File: src/rtl/ip_tx_framer.sv
// rtl/ip_tx_framer.sv - IPv4 transmit framer: prepends a 20-byte header with checksum to each TCP segment.
// Optional IP_TX_STATS_EN adds tx_pkt_count / tx_drop_count outputs.
module ip_tx_framer #(
  parameter logic [7:0]  TOS         = 8'h00,
  parameter logic [7:0]  TTL         = 8'h40,
  parameter logic [7:0]  PROTOCOL    = 8'h06,
  parameter logic [31:0] SRC_ADDR    = 32'hC0A80001,
  parameter logic [31:0] DST_ADDR    = 32'hC0A80002,
  parameter logic [15:0] IDENT_INIT  = 16'h0000,
  parameter logic [15:0] MAX_PAYLOAD = 16'd65515
) (
  input  logic        clk,
  input  logic        rst_n,
  input  logic [31:0] tcp_tx_data,
  input  logic        tcp_tx_valid,
  input  logic        tcp_tx_last,
  input  logic [15:0] tcp_tx_len,
  output logic        tcp_tx_ready,
  output logic [31:0] eth_tx_data,
  output logic        eth_tx_valid,
  output logic        eth_tx_last,
  input  logic        eth_tx_ready
`ifdef IP_TX_STATS_EN
  ,
  output logic [31:0] tx_pkt_count,
  output logic [31:0] tx_drop_count
`endif
);

  typedef enum logic [2:0] {
    S_IDLE,
    S_CSUM,
    S_HDR,
    S_PAY,
    S_DROP
  } state_t;

  state_t      state, state_next;
  logic [15:0] len_q;
  logic [15:0] ident_q;
  logic [15:0] csum_q;
  logic [2:0]  idx_q;

  logic        slot_free;
  logic        load;
  logic [31:0] load_data;
  logic        load_last;
  logic        hdr_adv;
  logic        pkt_done;
  logic        drop_start;

  logic [15:0] total;
  logic [31:0] hdr_word;
  logic [19:0] sum_acc;
  logic [19:0] fold1;
  logic [15:0] fold2;

  // The output register can take a new beat when empty or draining this cycle.
  assign slot_free = !eth_tx_valid || eth_tx_ready;
  assign total     = len_q + 16'd20;

  // Ones'-complement header sum with the checksum field taken as zero.
  assign sum_acc = {4'h0, 4'h4, 4'h5, TOS} + {4'h0, total}
                 + {4'h0, ident_q} + 20'h04000
                 + {4'h0, TTL, PROTOCOL}
                 + {4'h0, SRC_ADDR[31:16]} + {4'h0, SRC_ADDR[15:0]}
                 + {4'h0, DST_ADDR[31:16]} + {4'h0, DST_ADDR[15:0]};
  assign fold1 = {4'h0, sum_acc[15:0]} + {16'h0, sum_acc[19:16]};
  assign fold2 = fold1[15:0] + {12'h0, fold1[19:16]};

  always_comb begin
    hdr_word = 32'h0;
    case (idx_q)
      3'd0:    hdr_word = {4'h4, 4'h5, TOS, total};
      3'd1:    hdr_word = {ident_q, 16'h4000};
      3'd2:    hdr_word = {TTL, PROTOCOL, csum_q};
      3'd3:    hdr_word = SRC_ADDR;
      3'd4:    hdr_word = DST_ADDR;
      default: hdr_word = 32'h0;
    endcase
  end

  always_ff @(posedge clk) begin
    if (!rst_n) state <= S_IDLE;
    else        state <= state_next;
  end

  always_comb begin
    state_next   = state;
    tcp_tx_ready = 1'b0;
    load         = 1'b0;
    load_data    = 32'h0;
    load_last    = 1'b0;
    hdr_adv      = 1'b0;
    pkt_done     = 1'b0;
    drop_start   = 1'b0;
    case (state)
      S_IDLE: begin
        if (tcp_tx_valid) begin
          if (tcp_tx_len > MAX_PAYLOAD) begin
            state_next = S_DROP;
            drop_start = 1'b1;
          end else begin
            state_next = S_CSUM;
          end
        end
      end
      S_CSUM: state_next = S_HDR;
      S_HDR: begin
        if (slot_free) begin
          load      = 1'b1;
          load_data = hdr_word;
          hdr_adv   = 1'b1;
          if (idx_q == 3'd4) state_next = S_PAY;
        end
      end
      S_PAY: begin
        tcp_tx_ready = slot_free;
        if (slot_free && tcp_tx_valid) begin
          load      = 1'b1;
          load_data = tcp_tx_data;
          load_last = tcp_tx_last;
          if (tcp_tx_last) begin
            pkt_done   = 1'b1;
            state_next = S_IDLE;
          end
        end
      end
      S_DROP: begin
        tcp_tx_ready = 1'b1;
        if (tcp_tx_valid && tcp_tx_last) state_next = S_IDLE;
      end
      default: state_next = S_IDLE;
    endcase
  end

  always_ff @(posedge clk) begin
    if (!rst_n) begin
      len_q        <= 16'h0;
      ident_q      <= IDENT_INIT;
      csum_q       <= 16'h0;
      idx_q        <= 3'd0;
      eth_tx_data  <= 32'h0;
      eth_tx_valid <= 1'b0;
      eth_tx_last  <= 1'b0;
    end else begin
      if (state == S_IDLE && tcp_tx_valid) len_q <= tcp_tx_len;
      if (state == S_CSUM) begin
        csum_q <= ~fold2;
        idx_q  <= 3'd0;
      end
      if (hdr_adv)  idx_q   <= idx_q + 3'd1;
      if (pkt_done) ident_q <= ident_q + 16'd1;
      if (load) begin
        eth_tx_data  <= load_data;
        eth_tx_valid <= 1'b1;
        eth_tx_last  <= load_last;
      end else if (eth_tx_ready) begin
        eth_tx_valid <= 1'b0;
        eth_tx_last  <= 1'b0;
      end
    end
  end

`ifdef IP_TX_STATS_EN
  always_ff @(posedge clk) begin
    if (!rst_n) begin
      tx_pkt_count  <= 32'h0;
      tx_drop_count <= 32'h0;
    end else begin
      if (pkt_done)   tx_pkt_count  <= tx_pkt_count + 32'd1;
      if (drop_start) tx_drop_count <= tx_drop_count + 32'd1;
    end
  end
`endif

endmodule
File: config.mk
export PLATFORM = ihp-sg13g2
export DESIGN_NAME = ip_tx_framer
export DESIGN_NICKNAME = d
export VERILOG_FILES = /design/src/rtl/ip_tx_framer.sv
export SDC_FILE = /design/constraint.sdc
export NUM_CORES = 1
export LEC_CHECK = 0
export CAP_MARGIN = 20
export CORE_UTILIZATION = 57
export DETAILED_ROUTE_END_ITERATION = 8
export DONT_BUFFER_PORTS = 1
export PLACE_DENSITY = 0.74
export RECOVER_POWER = 25
export SYNTH_ARGS = -nofsm -noshare
export SYNTH_HDL_FRONTEND = slang
export SYNTH_SLANG_ARGS = --single-unit
File: constraint.sdc
create_clock -name clk -period 4.35 [get_ports clk]
set_input_delay 0.6525 -clock clk [delete_from_list [all_inputs] [get_ports clk]]
set_output_delay 0.6525 -clock clk [all_outputs]
set_load 0.01 [all_outputs]
Word level (Yosys, flattened, before mapping):

Cells that the tools add are included.

* add/subtract/negate cells: 13
* $mul: 0
* div/mod/pow operators: 0
* order comparisons: 1
* eq/ne operators: 14
* shift operators: 0
* multiplexer cells: 27
* bitwise gates (word level): 1
* reduce and logical (&&, ||, !) cells: 10

Operators with widths (count)
* 32-bit one-hot mux with 5 select lines: 1
* 32-bit two-way mux: 2
* 32-bit one-hot mux with 2 select lines: 1
* 20-bit by 16-bit adder with 20-bit output, second input constant: 2
* 3-bit two-way mux: 9
* 19-bit by 15-bit adder with 20-bit output, second input constant: 1
* 20-bit by 1-bit adder with 20-bit output, second input constant: 1
* 20-bit by 2-bit adder with 20-bit output, second input constant: 1
* 18-bit by 15-bit adder with 19-bit output, second input constant: 1
* 17-bit by 16-bit adder with 18-bit output: 1
* 15-bit by 16-bit adder with 17-bit output, first input constant: 1
* 16-bit by 4-bit adder with 17-bit output: 1
* 16-bit by 1-bit adder with 16-bit output: 1
* 16-bit by 1-bit adder with 16-bit output, second input constant: 1
* 16-bit by 5-bit adder with 16-bit output, second input constant: 1
* 16-bit > comparator, second input constant: 1
* 16-bit inverter: 1
* 3-bit one-hot mux with 5 select lines: 1
* 3-bit by 2-bit equality test with 1-bit output, second input constant: 4
* 2-bit != test, second input constant: 6
* 1-bit two-way mux: 11
* 3-bit by 1-bit equality test with 1-bit output, second input constant: 2
* 3-bit equality test, second input constant: 2
* 3-bit logical NOT: 2
* 7 further kinds: 11

* flip-flop bits (word level): 88
* bits in latches: 0
* memory bits (writable): 0
* bits in read-only memories: 0
* input port bits: 53
* output and inout port bits: 35
* word-level logic and storage cells: 74
* memories kept: 0

Longest topological paths before layout:

Gate-level depths: netlist of run 1.

* word-level depth: 12
* gate-level depth with buffers: 18
* depth with buffers taken out: 12

Worst setup path after synthesis of run 1:

OpenSTA, ideal clock, no wires.

* path type: input -> register
* start: input port eth_tx_ready
* end: register ident_q[15]
* setup time: 0.122 ns
* data arrival time: 2.276 ns
* data required time: 4.228 ns
* path slack: 1.952 ns
* cell stages on the path: 14
* buffers on the path: 2
* cells stage by stage: nand2b_1 > and4_1 > nand2_1 > nor3_1 > and2_1 > and2_1 > buf_1 > and4_1 > buf_1 > and4_1 > and2_1 > nand3_1 > xor2_1 > nor2_1

* cells in the longest elaborated chain, start to end: 4

RTL lines
* start, declared: line 22 `input logic eth_tx_ready`
* 1-bit logical OR: line 59 `assign slot_free = !eth_tx_valid || eth_tx_ready;`
* 1-bit logical AND: line 119 `if (slot_free && tcp_tx_valid) begin`
* 1-bit two-way mux: line 119
* 1-bit two-way mux: line 97 `case (state)`
* end signal, assigned: line 153 `if (pkt_done) ident_q <= ident_q + 16'd1;`
* end, declared: line 40 `logic [15:0] ident_q;`

No other way between the ends.
A chain may end at the register's enable or synchronous reset.

Worst setup path after layout of run 1:

* start: register len_q[6]
* end: register csum_q[0]

* cells in the longest elaborated chain, start to end: 12

RTL lines
* start, declared: line 39 `logic [15:0] len_q;`
* start signal, assigned: line 147 `if (state == S_IDLE && tcp_tx_valid) len_q <= tcp_tx_len;`
* 16-bit by 5-bit adder with 16-bit output: line 60 `assign total = len_q + 16'd20;`
* 15-bit by 16-bit adder with 17-bit output: line 63 `assign sum_acc = {4'h0, 4'h4, 4'h5, TOS} + {4'h0, total}`
* 17-bit by 16-bit adder with 18-bit output: line 64 `+ {4'h0, ident_q} + 20'h04000`
* 18-bit by 15-bit adder with 19-bit output: line 64
* 19-bit by 15-bit adder with 20-bit output: line 65 `+ {4'h0, TTL, PROTOCOL}`
* 20-bit by 16-bit adder with 20-bit output: line 66 `+ {4'h0, SRC_ADDR[31:16]} + {4'h0, SRC_ADDR[15:0]}`
* 20-bit by 1-bit adder with 20-bit output: line 66
* 20-bit by 16-bit adder with 20-bit output: line 67 `+ {4'h0, DST_ADDR[31:16]} + {4'h0, DST_ADDR[15:0]};`
* 20-bit by 2-bit adder with 20-bit output: line 67
* 16-bit by 4-bit adder with 17-bit output: line 68 `assign fold1 = {4'h0, sum_acc[15:0]} + {16'h0, sum_acc[19:16]};`
* 16-bit by 1-bit adder with 16-bit output: line 69 `assign fold2 = fold1[15:0] + {12'h0, fold1[19:16]};`
* 16-bit inverter: line 149 `csum_q <= ~fold2;`
* end signal, assigned: line 149
* end, declared: line 41 `logic [15:0] csum_q;`

No other way between the ends.

==> results.sh, run 1 <==
export IMPL_cts_made_buffers=17
export IMPL_hp_class="flop to flop"
export IMPL_io_pins=88
export IMPL_fin_setup_tns_ns=0
export IMPL_grt_overflow_total=0
export IMPL_grtUsageTotal=0.1102
export IMPL_clockBufferDepth=2
export IMPL_swShare=0.2051
export IMPL_layout_nets=1024
export IMPL_p_int_mw=1.820
export IMPL_dpl_worst_slack_ns=1.145
export IMPL_antenna_found_initial=0
export IMPL_cp_arrival_ns=3.48
export IMPL_post_cts_setup_buffer_count=0
export IMPL_synth_cell_types=37
export IMPL_gp_congestion=0.5149
export IMPL_required_ns=4.53
export IMPL_setup_ws_ns=1.050
export IMPL_p_leak_nw=543.2
export IMPL_grt_pass1_vias=6342
export IMPL_r2r_start="len_q[6]"
export IMPL_area_growth_pct=8.795
export IMPL_drcViolationCount=0
export IMPL_insertion_delay_ns=0.31
export IMPL_cellPowerDensity_nw_per_um2=169.2
export IMPL_ir_drop_v=0.004772
export IMPL_setup_viol=0
export IMPL_core_um2=21170
export IMPL_fin_crit_ns=3.300
export IMPL_status="finished, violations left"
export IMPL_avgSynthCellArea_um2=13.88
export IMPL_synth_main_ff_cell="dfrbpq_1"
export IMPL_syn_cell_area_um2=12440
export IMPL_drive_above_1_share=0.03173
export IMPL_rsz0062_at_grt="no"
export IMPL_fin_crit_sh=0.7585
export IMPL_hold_depth=2
export IMPL_dr_pass1_iters=5
export IMPL_vias=6634
export IMPL_cts_resized=0
export IMPL_grt_max_degree=47
export IMPL_path_clk_slew_ns=0.03
export IMPL_power_frac_seq=0.521
export IMPL_reg2reg_depth=14
export IMPL_tightestPinTransition_ns=0.6875
export IMPL_cts_sinks=88
export IMPL_portBuffers=0
export IMPL_critPathCaptureType="flop"
export IMPL_h_tree_depth=4
export IMPL_crit_fanout=8
export IMPL_hold_viol_final=0
export IMPL_wire_per_inst_um=28.03
export IMPL_placementRows=38
export IMPL_wl_um=27390
export IMPL_yosys_warnings=1
export IMPL_place_hpwl_um=22100
export IMPL_antenna_cells=0
export IMPL_die_w_um=182.7
export IMPL_die_height_um=182.7
export IMPL_relSlewSlack=0.7258
export IMPL_start_kind="flop"
export IMPL_grt_pass1_wl_um=42680
export IMPL_clkPwrFrac=0.358
export IMPL_drv_cap=0
export IMPL_min_to="csum_q[15]"
export IMPL_violations="fanout limit"
export IMPL_worstSetupPathType="flop to flop"
export IMPL_cts_tree="done"
export IMPL_ys_seq_elements=88
export IMPL_hold_start="csum_q[15]"
export IMPL_rr_endpoint="csum_q[0]"
export IMPL_tap_cells=0
export IMPL_synth_yosys_seq_area_share=0.3466
export IMPL_drv_slew=0
export IMPL_reg2reg_slack_ns=1.05
export IMPL_cts_root_buf="buf_8"
export IMPL_start_util=0.5877
export IMPL_fillers=1101
export IMPL_drt_iter0_drc=542
export IMPL_postCtsHoldBufs=0
export IMPL_drtAntennaViolNets=0
export IMPL_dieArea_um2=33390
export IMPL_finalClockSkew_ns=0.02286
export IMPL_viasPerCell=6.790
export IMPL_drv_fanout=1
export IMPL_synthCells=896
export IMPL_comb_power_share=0.121
export IMPL_fmax_mhz=303.1
export IMPL_p_switching_mw=0.4698
[layout by cell type (no fill, tap or decap), types with 2 or more instances in the layout]
master / count
xnor2_1: 49
or3_1: 3
nand2_2: 2
dfrbpq_1: 88
a21oi_1: 81
and2_1: 34
nand2b_1: 28
buf_1: 59
nor3_1: 38
nor4_2: 3
and4_1: 8
nor4_1: 14
or4_1: 6
mux2_1: 24
nand2_1: 53
nor3_2: 4
tiehi: 88
o21ai_1: 71
and3_1: 21
nor2b_1: 10
or2_1: 4
a21o_1: 14
buf_16: 16
nand3b_1: 5
a21oi_2: 3
nor2_1: 85
xor2_1: 26
a22oi_1: 22
nand4_1: 15
nand3_1: 32
a221oi_1: 31
inv_1: 37
[registers in the layout, indices dropped and copies added, names as in the netlist]
signal / flops
eth_tx_valid: 1
state: 3
eth_tx_last: 1
eth_tx_data: 32
csum_q: 16
idx_q: 3
ident_q: 16
len_q: 16
[worst max-delay path by stage]
stage | startpoint | cells past startpoint | endpoint | slack (ns)
floorplan | eth_tx_ready | 14 | ident_q[15] | 1.95
global placement | len_q[6] | 14 | csum_q[12] | 1.22
detailed placement | len_q[6] | 14 | csum_q[0] | 1.14
CTS | len_q[6] | 14 | csum_q[0] | 1.14
global route | len_q[6] | 14 | csum_q[0] | 0.83
finish | len_q[6] | 14 | csum_q[0] | 1.05
[kinds of logic after synthesis]
kind of cell	Yosys count	synth area share
and+or+nand+nor	366	0.2715
DFF	88	0.3466
xor gates and xnor gates	75	0.08752
other	1	0.0005835
buffers and inverters	119	0.07366
muxes	24	0.03501
AOI/OAI and AO/OA	223	0.1852
[critical path: stages, from the launching register on]
cell,delay [ns]
dfrbpq_1,0.19
buf_1,0.16
nand3_1,0.26
nor4_1,0.44
xnor2_1,0.24
nor2b_1,0.16
buf_1,0.19
nor3_1,0.12
a221oi_1,0.26
o21ai_1,0.15
a21oi_2,0.19
nand4_1,0.36
nor4_2,0.27
or2_1,0.14
nand3_1,0.06
[cell type report]
type | count | area [µm²] | area share
Timing Repair Buffer | 59 | 428.2 | 0.03164
Clock inverter | 8 | 43.55 | 0.003218
Sequential cell | 88 | 4311 | 0.3185
Multi-Input combinational cell | 688 | 7205 | 0.5324
Inverter | 29 | 157.9 | 0.01166
Tie cell | 88 | 638.7 | 0.04719
Clock buffer | 17 | 749.3 | 0.05537
[per-stage QoR]
| step | util | instance area, µm² | cells | power [mW] | hold slack [ns] |
|---|---|---|---|---|---|
| floorplan | - | 13070 | 983 | 1.417 | 0.2669 |
| global placement | 0.6019 | 12740 | 952 | 1.464 | 0.2807 |
| detailed placement | 0.6019 | 12740 | 952 | 1.472 | 0.2826 |
| CTS | 0.6394 | 13530 | 977 | 2.295 | 0.2906 |
| global route | 0.6394 | 13530 | 977 | 2.368 | 0.3174 |
| finish | 0.6394 | 13530 | 977 | 2.290 | 0.2925 |
[cell usage after synthesis, drive strengths merged (26+ instances only)]
| cell type | n | area [µm²] |
|---|---|---|
| a21oi | 84 | 778.4 |
| a221oi | 31 | 450.0 |
| and2 | 35 | 319.3 |
| buf | 90 | 758.4 |
| dfrbpq | 88 | 4311 |
| inv | 29 | 157.9 |
| nand2 | 55 | 406.4 |
| nand2b | 28 | 254.0 |
| nand3 | 32 | 290.3 |
| nor2 | 85 | 616.9 |
| nor3 | 42 | 410.1 |
| o21ai | 71 | 644.1 |
| xnor2 | 49 | 711.2 |
| xor2 | 26 | 377.4 |
[power by group through the flow]
| stage | Combinational, mW | Sequential (mW) | Clock (mW) |
|---|---|---|---|
| finish | 0.276 | 1.19 | 0.820 |
| global route | 0.306 | 1.20 | 0.864 |
| CTS | 0.270 | 1.19 | 0.831 |
| detailed placement | 0.268 | 1.20 | 0 |
| global placement | 0.261 | 1.20 | 0 |
| floorplan | 0.232 | 1.19 | 0 |
[per-layer routing]
layer | wire, µm | part of all wire | global-route usage | vias up
Metal5 | 74 | 0.0027 | 0 | -
Metal4 | 1471 | 0.054 | 0.0008061 | 8
Metal3 | 13050 | 0.48 | 0.1852 | 315
Metal2 | 12790 | 0.47 | 0.2628 | 3031
Metal1 | - | - | - | 3280
No activity file was read; power rests on OpenSTA's default activity.
==> inputs of run 2 (changes only) <==
--- a/config.mk
+++ b/config.mk
@@ -9,7 +9,7 @@
 export CORE_UTILIZATION = 57
 export DETAILED_ROUTE_END_ITERATION = 8
 export DONT_BUFFER_PORTS = 1
-export PLACE_DENSITY = 0.74
+export PLACE_DENSITY = 0.77
 export RECOVER_POWER = 25
 export SYNTH_ARGS = -nofsm -noshare
 export SYNTH_HDL_FRONTEND = slang
==> constraint.sdc (replaced) <==
create_clock -name clk -period 2.8 [get_ports clk]
set_input_delay 0.42 -clock clk [delete_from_list [all_inputs] [get_ports clk]]
set_output_delay 0.42 -clock clk [all_outputs]
set_load 0.01 [all_outputs]
==> run 2 against run 1 <==
Against the previous run: the run still ends with fanout limit unresolved; register-to-register slack got worse by 0.89 ns; design area increased by 2.7%; combinational power is 61% higher; routed wire length grew 0.62%; non-clock buffer count grew 44; clock-buffer cell count unchanged; setup slack got worse by 0.89 ns; sequential cell count is the same; clock skew down 0.0039 ns; first-iteration DRC count down 8.7%; utilization grew 1.7 points; critical path type unchanged; largest cell class unchanged; highest routed layer unchanged.
==> results.sh, run 2 (synthesis gave the netlist of run 1 again) <==
export IMPL_grt_pass1_vias=6477
export IMPL_die_height_um=182.7
export IMPL_drv_fanout=1
export IMPL_crit_start="len_q[3]"
export IMPL_final_cell_mix="buf_1 (98), dfrbpq_1 (88), tiehi (88)"
export IMPL_start_util=0.5877
export IMPL_core_um2=21170
export IMPL_drive_above_1_share=0.04114
export IMPL_postCtsHoldBufs=0
export IMPL_required_ns=2.96
export IMPL_h_tree_depth=4
export IMPL_metal4_length_um=1574
export IMPL_hp_class="primary input to flop"
export IMPL_drt_metal2_wl_um=12430
export IMPL_vias=6631
export IMPL_cts_root_buf="buf_8"
export IMPL_hold_slack_ns=0.2134
export IMPL_die_w_um=182.7
export IMPL_cp_arrival_ns=2.80
export IMPL_place_hpwl_um=21860
export IMPL_grt_max_degree=47
export IMPL_drt_iter0_drc=495
export IMPL_drtAntennaViolNets=0
export IMPL_rsz0062_at_grt="yes"
export IMPL_crit_top_cell="buf_1"
export IMPL_wire_per_inst_um=26.99
export IMPL_critPathCaptureType="flop"
export IMPL_grtUsageTotal=0.1112
export IMPL_cts_sinks=88
export IMPL_routed_top_layer="Metal5"
export IMPL_rr_endpoint="csum_q[4]"
export IMPL_relSlewSlack=0.8058
export IMPL_fmax_mhz=378.7
export IMPL_ir_drop_v=0.005327
export IMPL_clockBufferDepth=2
export IMPL_routed_wl_metal3_um=13540
export IMPL_area_growth_pct=11.68
export IMPL_dpl_worst_slack_ns=0.1260
export IMPL_reg2reg_slack_ns=0.16
export IMPL_path_cells="buf_1 > buf_1 > o21ai_1 > and4_1 > or4_1 > a21o_1 > a221oi_1 > buf_1 > a221oi_1 > buf_2 > o21ai_1 > a22oi_1 > nor3_1 > or3_1 > nand4_1"
export IMPL_antenna_found_initial=0
export IMPL_worstSetupPathType="flop to flop"
export IMPL_setup_ws_ns=0.1596
export IMPL_violations="fanout limit"
export IMPL_critPathBufInv=4
export IMPL_placementRows=38
export IMPL_viasPerCell=6.495
export IMPL_gp_congestion=0.5002
export IMPL_dieArea_um2=33390
export IMPL_cts_made_buffers=17
export IMPL_tap_cells=0
export IMPL_worst_path_max_delay_cell="or4_1"
export IMPL_finalClockSkew_ns=0.01892
export IMPL_hold_viol_final=0
export IMPL_cellPowerDensity_nw_per_um2=257.1
export IMPL_drcViolationCount=0
export IMPL_antenna_cells=0
export IMPL_grt_overflow_total=0
export IMPL_largest_register_ff_count=32
export IMPL_setup_viol=0
export IMPL_status="finished, violations left"
export IMPL_layout_nets=1068
export IMPL_crit_fanout=8
export IMPL_max_flop_register="eth_tx_data"
export IMPL_wl_um=27560
export IMPL_path_clk_slew_ns=0.03
export IMPL_finalPower_mw=3.572
export IMPL_insertion_delay_ns=0.31
export IMPL_fin_crit_ns=2.640
export IMPL_crit_cells=15
export IMPL_io_pins=88
export IMPL_final_common_cell="buf_1"
export IMPL_r2r_start="len_q[3]"
export IMPL_crit_path_end="csum_q[4]"
export IMPL_grt_pass1_wl_um=42780
export IMPL_portBuffers=0
export IMPL_tightestPinTransition_ns=0.4870
export IMPL_start_kind="flop"
export IMPL_dr_pass1_iters=5
export IMPL_drv_slew=0
export IMPL_reg2reg_depth=15
export IMPL_critPathTopFamily="compound AO/OA/AOI/OAI gates"
export IMPL_p_leak_nw=522.2
export IMPL_cts_tree="done"
export IMPL_fin_crit_sh=0.9430
export IMPL_drv_cap=0
export IMPL_slowest_delay_ns=0.32
-- run 2: changes by cell type in the layout (fill, tap and decap cells not counted), sizes merged --
cell / before / now
buf: 76 / 120
-- run 2: worst min path at each step --
| stage | depth (start not counted) | startpoint | to | slack, ns |
|---|---|---|---|---|
| finish | 1 | rst_n | len_q[1] | 0.21 |
| global route | 1 | rst_n | len_q[1] | 0.20 |
| detailed placement | 2 | csum_q[15] | csum_q[15] | 0.29 |
| CTS | 1 | rst_n | len_q[1] | 0.22 |
| floorplan | 2 | csum_q[14] | csum_q[14] | 0.27 |
| global placement | 2 | csum_q[3] | csum_q[3] | 0.28 |
-- run 2: stage by stage --
stage / std cells / TNS [ns] / util / cell area, µm²
after floorplan: 983 / 0 / - / 13070
after global placement: 983 / 0 / 0.6125 / 12970
after detailed placement: 983 / 0 / 0.6125 / 12970
after CTS: 1008 / 0 / 0.6500 / 13760
after global routing: 1021 / -0.06340 / 0.6564 / 13890
final: 1021 / 0 / 0.6564 / 13890
-- run 2: routing by layer --
metal	GRT usage	vias to the layer above
Metal1	-	3362
Metal2	0.2577	3022
Metal3	0.1903	244
Metal4	0.003628	3
Metal5	0	-
-- run 2: final cells by class --
type,instances,area (µm²)
clock inverters,8,43.55
flip-flops and latches,88,4311
inverters,29,157.9
tie cells,88,638.7
fillers,1081,7274
repair buffers,103,756.6
clock buffers,17,749.3
multi-input cells,688,7236
-- run 2: power breakdown --
part           total [mW]  internal (mW)  switching (mW)
Clock                1.27          0.864           0.410
Combinational       0.445          0.172           0.273
Sequential           1.85           1.80          0.0506
-- run 2: repair_timing --
action,CTS,global route
gates resized for setup,0,11
setup endpoints to repair,0,8
setup buffers,0,13
-- run 2: worst register-to-register path: stages (launching register included) --
cell and delay, ns:
dfrbpq_1 0.18, buf_1 0.17, buf_1 0.17, o21ai_1 0.08, and4_1 0.12, or4_1 0.32, a21o_1 0.18, a221oi_1 0.24
buf_1 0.14, a221oi_1 0.11, buf_2 0.15, o21ai_1 0.14, a22oi_1 0.12, nor3_1 0.17, or3_1 0.13, nand4_1 0.09
==> inputs of run 3 (changes only) <==
--- a/config.mk
+++ b/config.mk
@@ -5,7 +5,9 @@
 export SDC_FILE = /design/constraint.sdc
 export NUM_CORES = 1
 export LEC_CHECK = 0
+export ABC_CLOCK_PERIOD_IN_PS = 2800
 export CAP_MARGIN = 20
+export CORE_ASPECT_RATIO = 0.8
 export CORE_UTILIZATION = 57
 export DETAILED_ROUTE_END_ITERATION = 8
 export DONT_BUFFER_PORTS = 1
==> run 3 against run 2 <==
Against the previous run: the flow still finishes with violations (fanout limit); clock power barely moved; combinational power barely moved; maximum frequency rose by 0.83%; routed wire length rose by 1.8%; die area rose by 0.19%; clock skew fell by 0.010 ns; highest routed layer unchanged.
==> results.sh, run 3 (synthesis gave the netlist of run 1 again) <==
export IMPL_reg2reg_depth=14
export IMPL_hold_viol_final=0
export IMPL_wl_um=28040
export IMPL_fin_crit_sh=0.9353
export IMPL_die_w_um=200.2
export IMPL_grt_max_degree=47
export IMPL_dpl_worst_slack_ns=0.1587
export IMPL_final_cell_mix="buf_1 (94), dfrbpq_1 (88), tiehi (88)"
export IMPL_cellPowerDensity_nw_per_um2=258.7
export IMPL_critPathCaptureType="flop"
export IMPL_violations="fanout limit"
export IMPL_routed_wl_metal3_um=14740
export IMPL_path_cells="xor2_1 > buf_1 > nand2_1 > o21ai_1 > or4_1 > a21o_1 > a221oi_1 > buf_1 > a21oi_1 > xnor2_1 > nor3_1 > a22oi_1 > or4_1 > o21ai_1"
export IMPL_portBuffers=0
export IMPL_placementRows=34
export IMPL_placedCellCount=984
export IMPL_postCtsHoldBufs=0
export IMPL_setup_ws_ns=0.1812
export IMPL_area_growth_pct=11.29
export IMPL_relSlewSlack=0.7654
export IMPL_dieArea_um2=33450
export IMPL_layout_nets=1062
export IMPL_p_switching_mw=0.7455
export IMPL_crit_fanout=8
export IMPL_tap_cells=0
export IMPL_cts_tree="done"
export IMPL_clkPwrFrac=0.358
export IMPL_power_frac_seq=0.518
export IMPL_slowest_delay_ns=0.35
export IMPL_drive_above_1_share=0.03645
export IMPL_start_util=0.5879
export IMPL_drv_fanout=1
export IMPL_grt_overflow_total=0
export IMPL_fmax_mhz=381.9
export IMPL_placed_area_um2=12970
export IMPL_antenna_found_initial=0
export IMPL_final_common_cell="buf_1"
export IMPL_drt_metal2_wl_um=12480
export IMPL_hp_class="primary input to flop"
export IMPL_status="finished, violations left"
export IMPL_rsz0062_at_grt="no"
export IMPL_comb_power_share=0.124
export IMPL_vias=6546
export IMPL_drt_iter0_drc=516
export IMPL_drcViolationCount=0
export IMPL_h_tree_depth=4
export IMPL_largest_register_ff_count=32
export IMPL_setup_viol=0
export IMPL_rr_endpoint="csum_q[14]"
export IMPL_fin_util=0.6543
export IMPL_reg2reg_slack_ns=0.18
export IMPL_gp_congestion=0.5042
export IMPL_worst_path_max_delay_cell="or4_1"
export IMPL_cts_sinks=88
export IMPL_die_height_um=167.1
export IMPL_fin_setup_tns_ns=0
export IMPL_dr_pass1_iters=5
export IMPL_ir_drop_v=0.01327
export IMPL_grt_pass1_vias=6482
export IMPL_hold_depth=1
export IMPL_stdcell_area_um2=13840
export IMPL_grtUsageTotal=0.1112
export IMPL_min_to="len_q[14]"
export IMPL_cp_arrival_ns=2.79
export IMPL_p_leak_nw=520.4
export IMPL_swShare=0.2082
export IMPL_start_kind="flop"
export IMPL_r2r_start="len_q[4]"
export IMPL_max_flop_register="eth_tx_data"
export IMPL_finalClockSkew_ns=0.008861
export IMPL_drv_cap=0
export IMPL_grt_pass1_wl_um=42930
export IMPL_drv_slew=0
export IMPL_critPathTopFamily="compound AO/OA/AOI/OAI gates"
export IMPL_cts_made_buffers=17
export IMPL_p_int_mw=2.835
export IMPL_insertion_delay_ns=0.30
export IMPL_core_um2=21160
export IMPL_io_pins=88
export IMPL_clockBufferDepth=2
export IMPL_antenna_cells=0
export IMPL_worstSetupPathType="flop to flop"
export IMPL_place_hpwl_um=22490
export IMPL_critPathBufInv=2
export IMPL_tightestPinTransition_ns=0.5883
export IMPL_metal4_length_um=803
export IMPL_drtAntennaViolNets=0
export IMPL_wire_per_inst_um=27.63
export IMPL_hold_start="rst_n"
export IMPL_required_ns=2.97
export IMPL_cts_root_buf="buf_8"
export IMPL_viasPerCell=6.449
export IMPL_fin_crit_ns=2.619
export IMPL_fin_cells=1015
export IMPL_path_clk_slew_ns=0.03
run 3: cell count changes in the layout (fill, tap and decap cells not counted), moves of 2 or more:
cell     previous run  this run
nand2_2             4         2
buf_2               5         2
buf_1              98        94
nand2_1            51        53
run 3: cell type report:
class | count | area (µm²)
inverter | 29 | 157.9
tie | 88 | 638.7
clock buffer | 17 | 749.3
multi-input combinational | 688 | 7229
fill | 1096 | 7316
sequential | 88 | 4311
timing repair buffer | 97 | 714.9
clock inverter | 8 | 43.55
run 3: timing repair:
item / 4_1_cts / 5_1_grt
setup endpoints to repair: 0 / 8
setup buffers: 0 / 6
resized for setup: 0 / 5
run 3: metrics by stage:
step,power (mW),hold WS [ns]
final,3.581,0.2118
after global routing,3.694,0.1960
after CTS,3.576,0.2114
after detailed placement,2.297,0.2863
after global placement,2.290,0.2832
after floorplan,2.201,0.2669
run 3: power by group through the flow:
stage	Combinational (mW)	Sequential [mW]	Clock [mW]
finish	0.445	1.85	1.28
global placement	0.422	1.87	0
detailed placement	0.427	1.87	0
global route	0.491	1.86	1.34
floorplan	0.360	1.84	0
CTS	0.430	1.85	1.29
run 3: worst max-delay path by stage:
stage	startpoint	to	slack, ns	depth (start not counted)
CTS	len_q[6]	csum_q[1]	0.15	13
detailed placement	len_q[6]	csum_q[12]	0.16	13
finish	len_q[4]	csum_q[14]	0.18	14
global route	len_q[6]	csum_q[12]	0.008	13
global placement	len_q[3]	csum_q[0]	0.25	14
floorplan	len_q[6]	csum_q[14]	0.41	15
run 3: per-layer routing:
metal	vias up	track usage	share of wire
Metal4	2	0.001560	0.029
Metal1	3346	-	-
Metal2	3018	0.2362	0.44
Metal5	-	0.0003178	0.00064
Metal3	180	0.2080	0.53
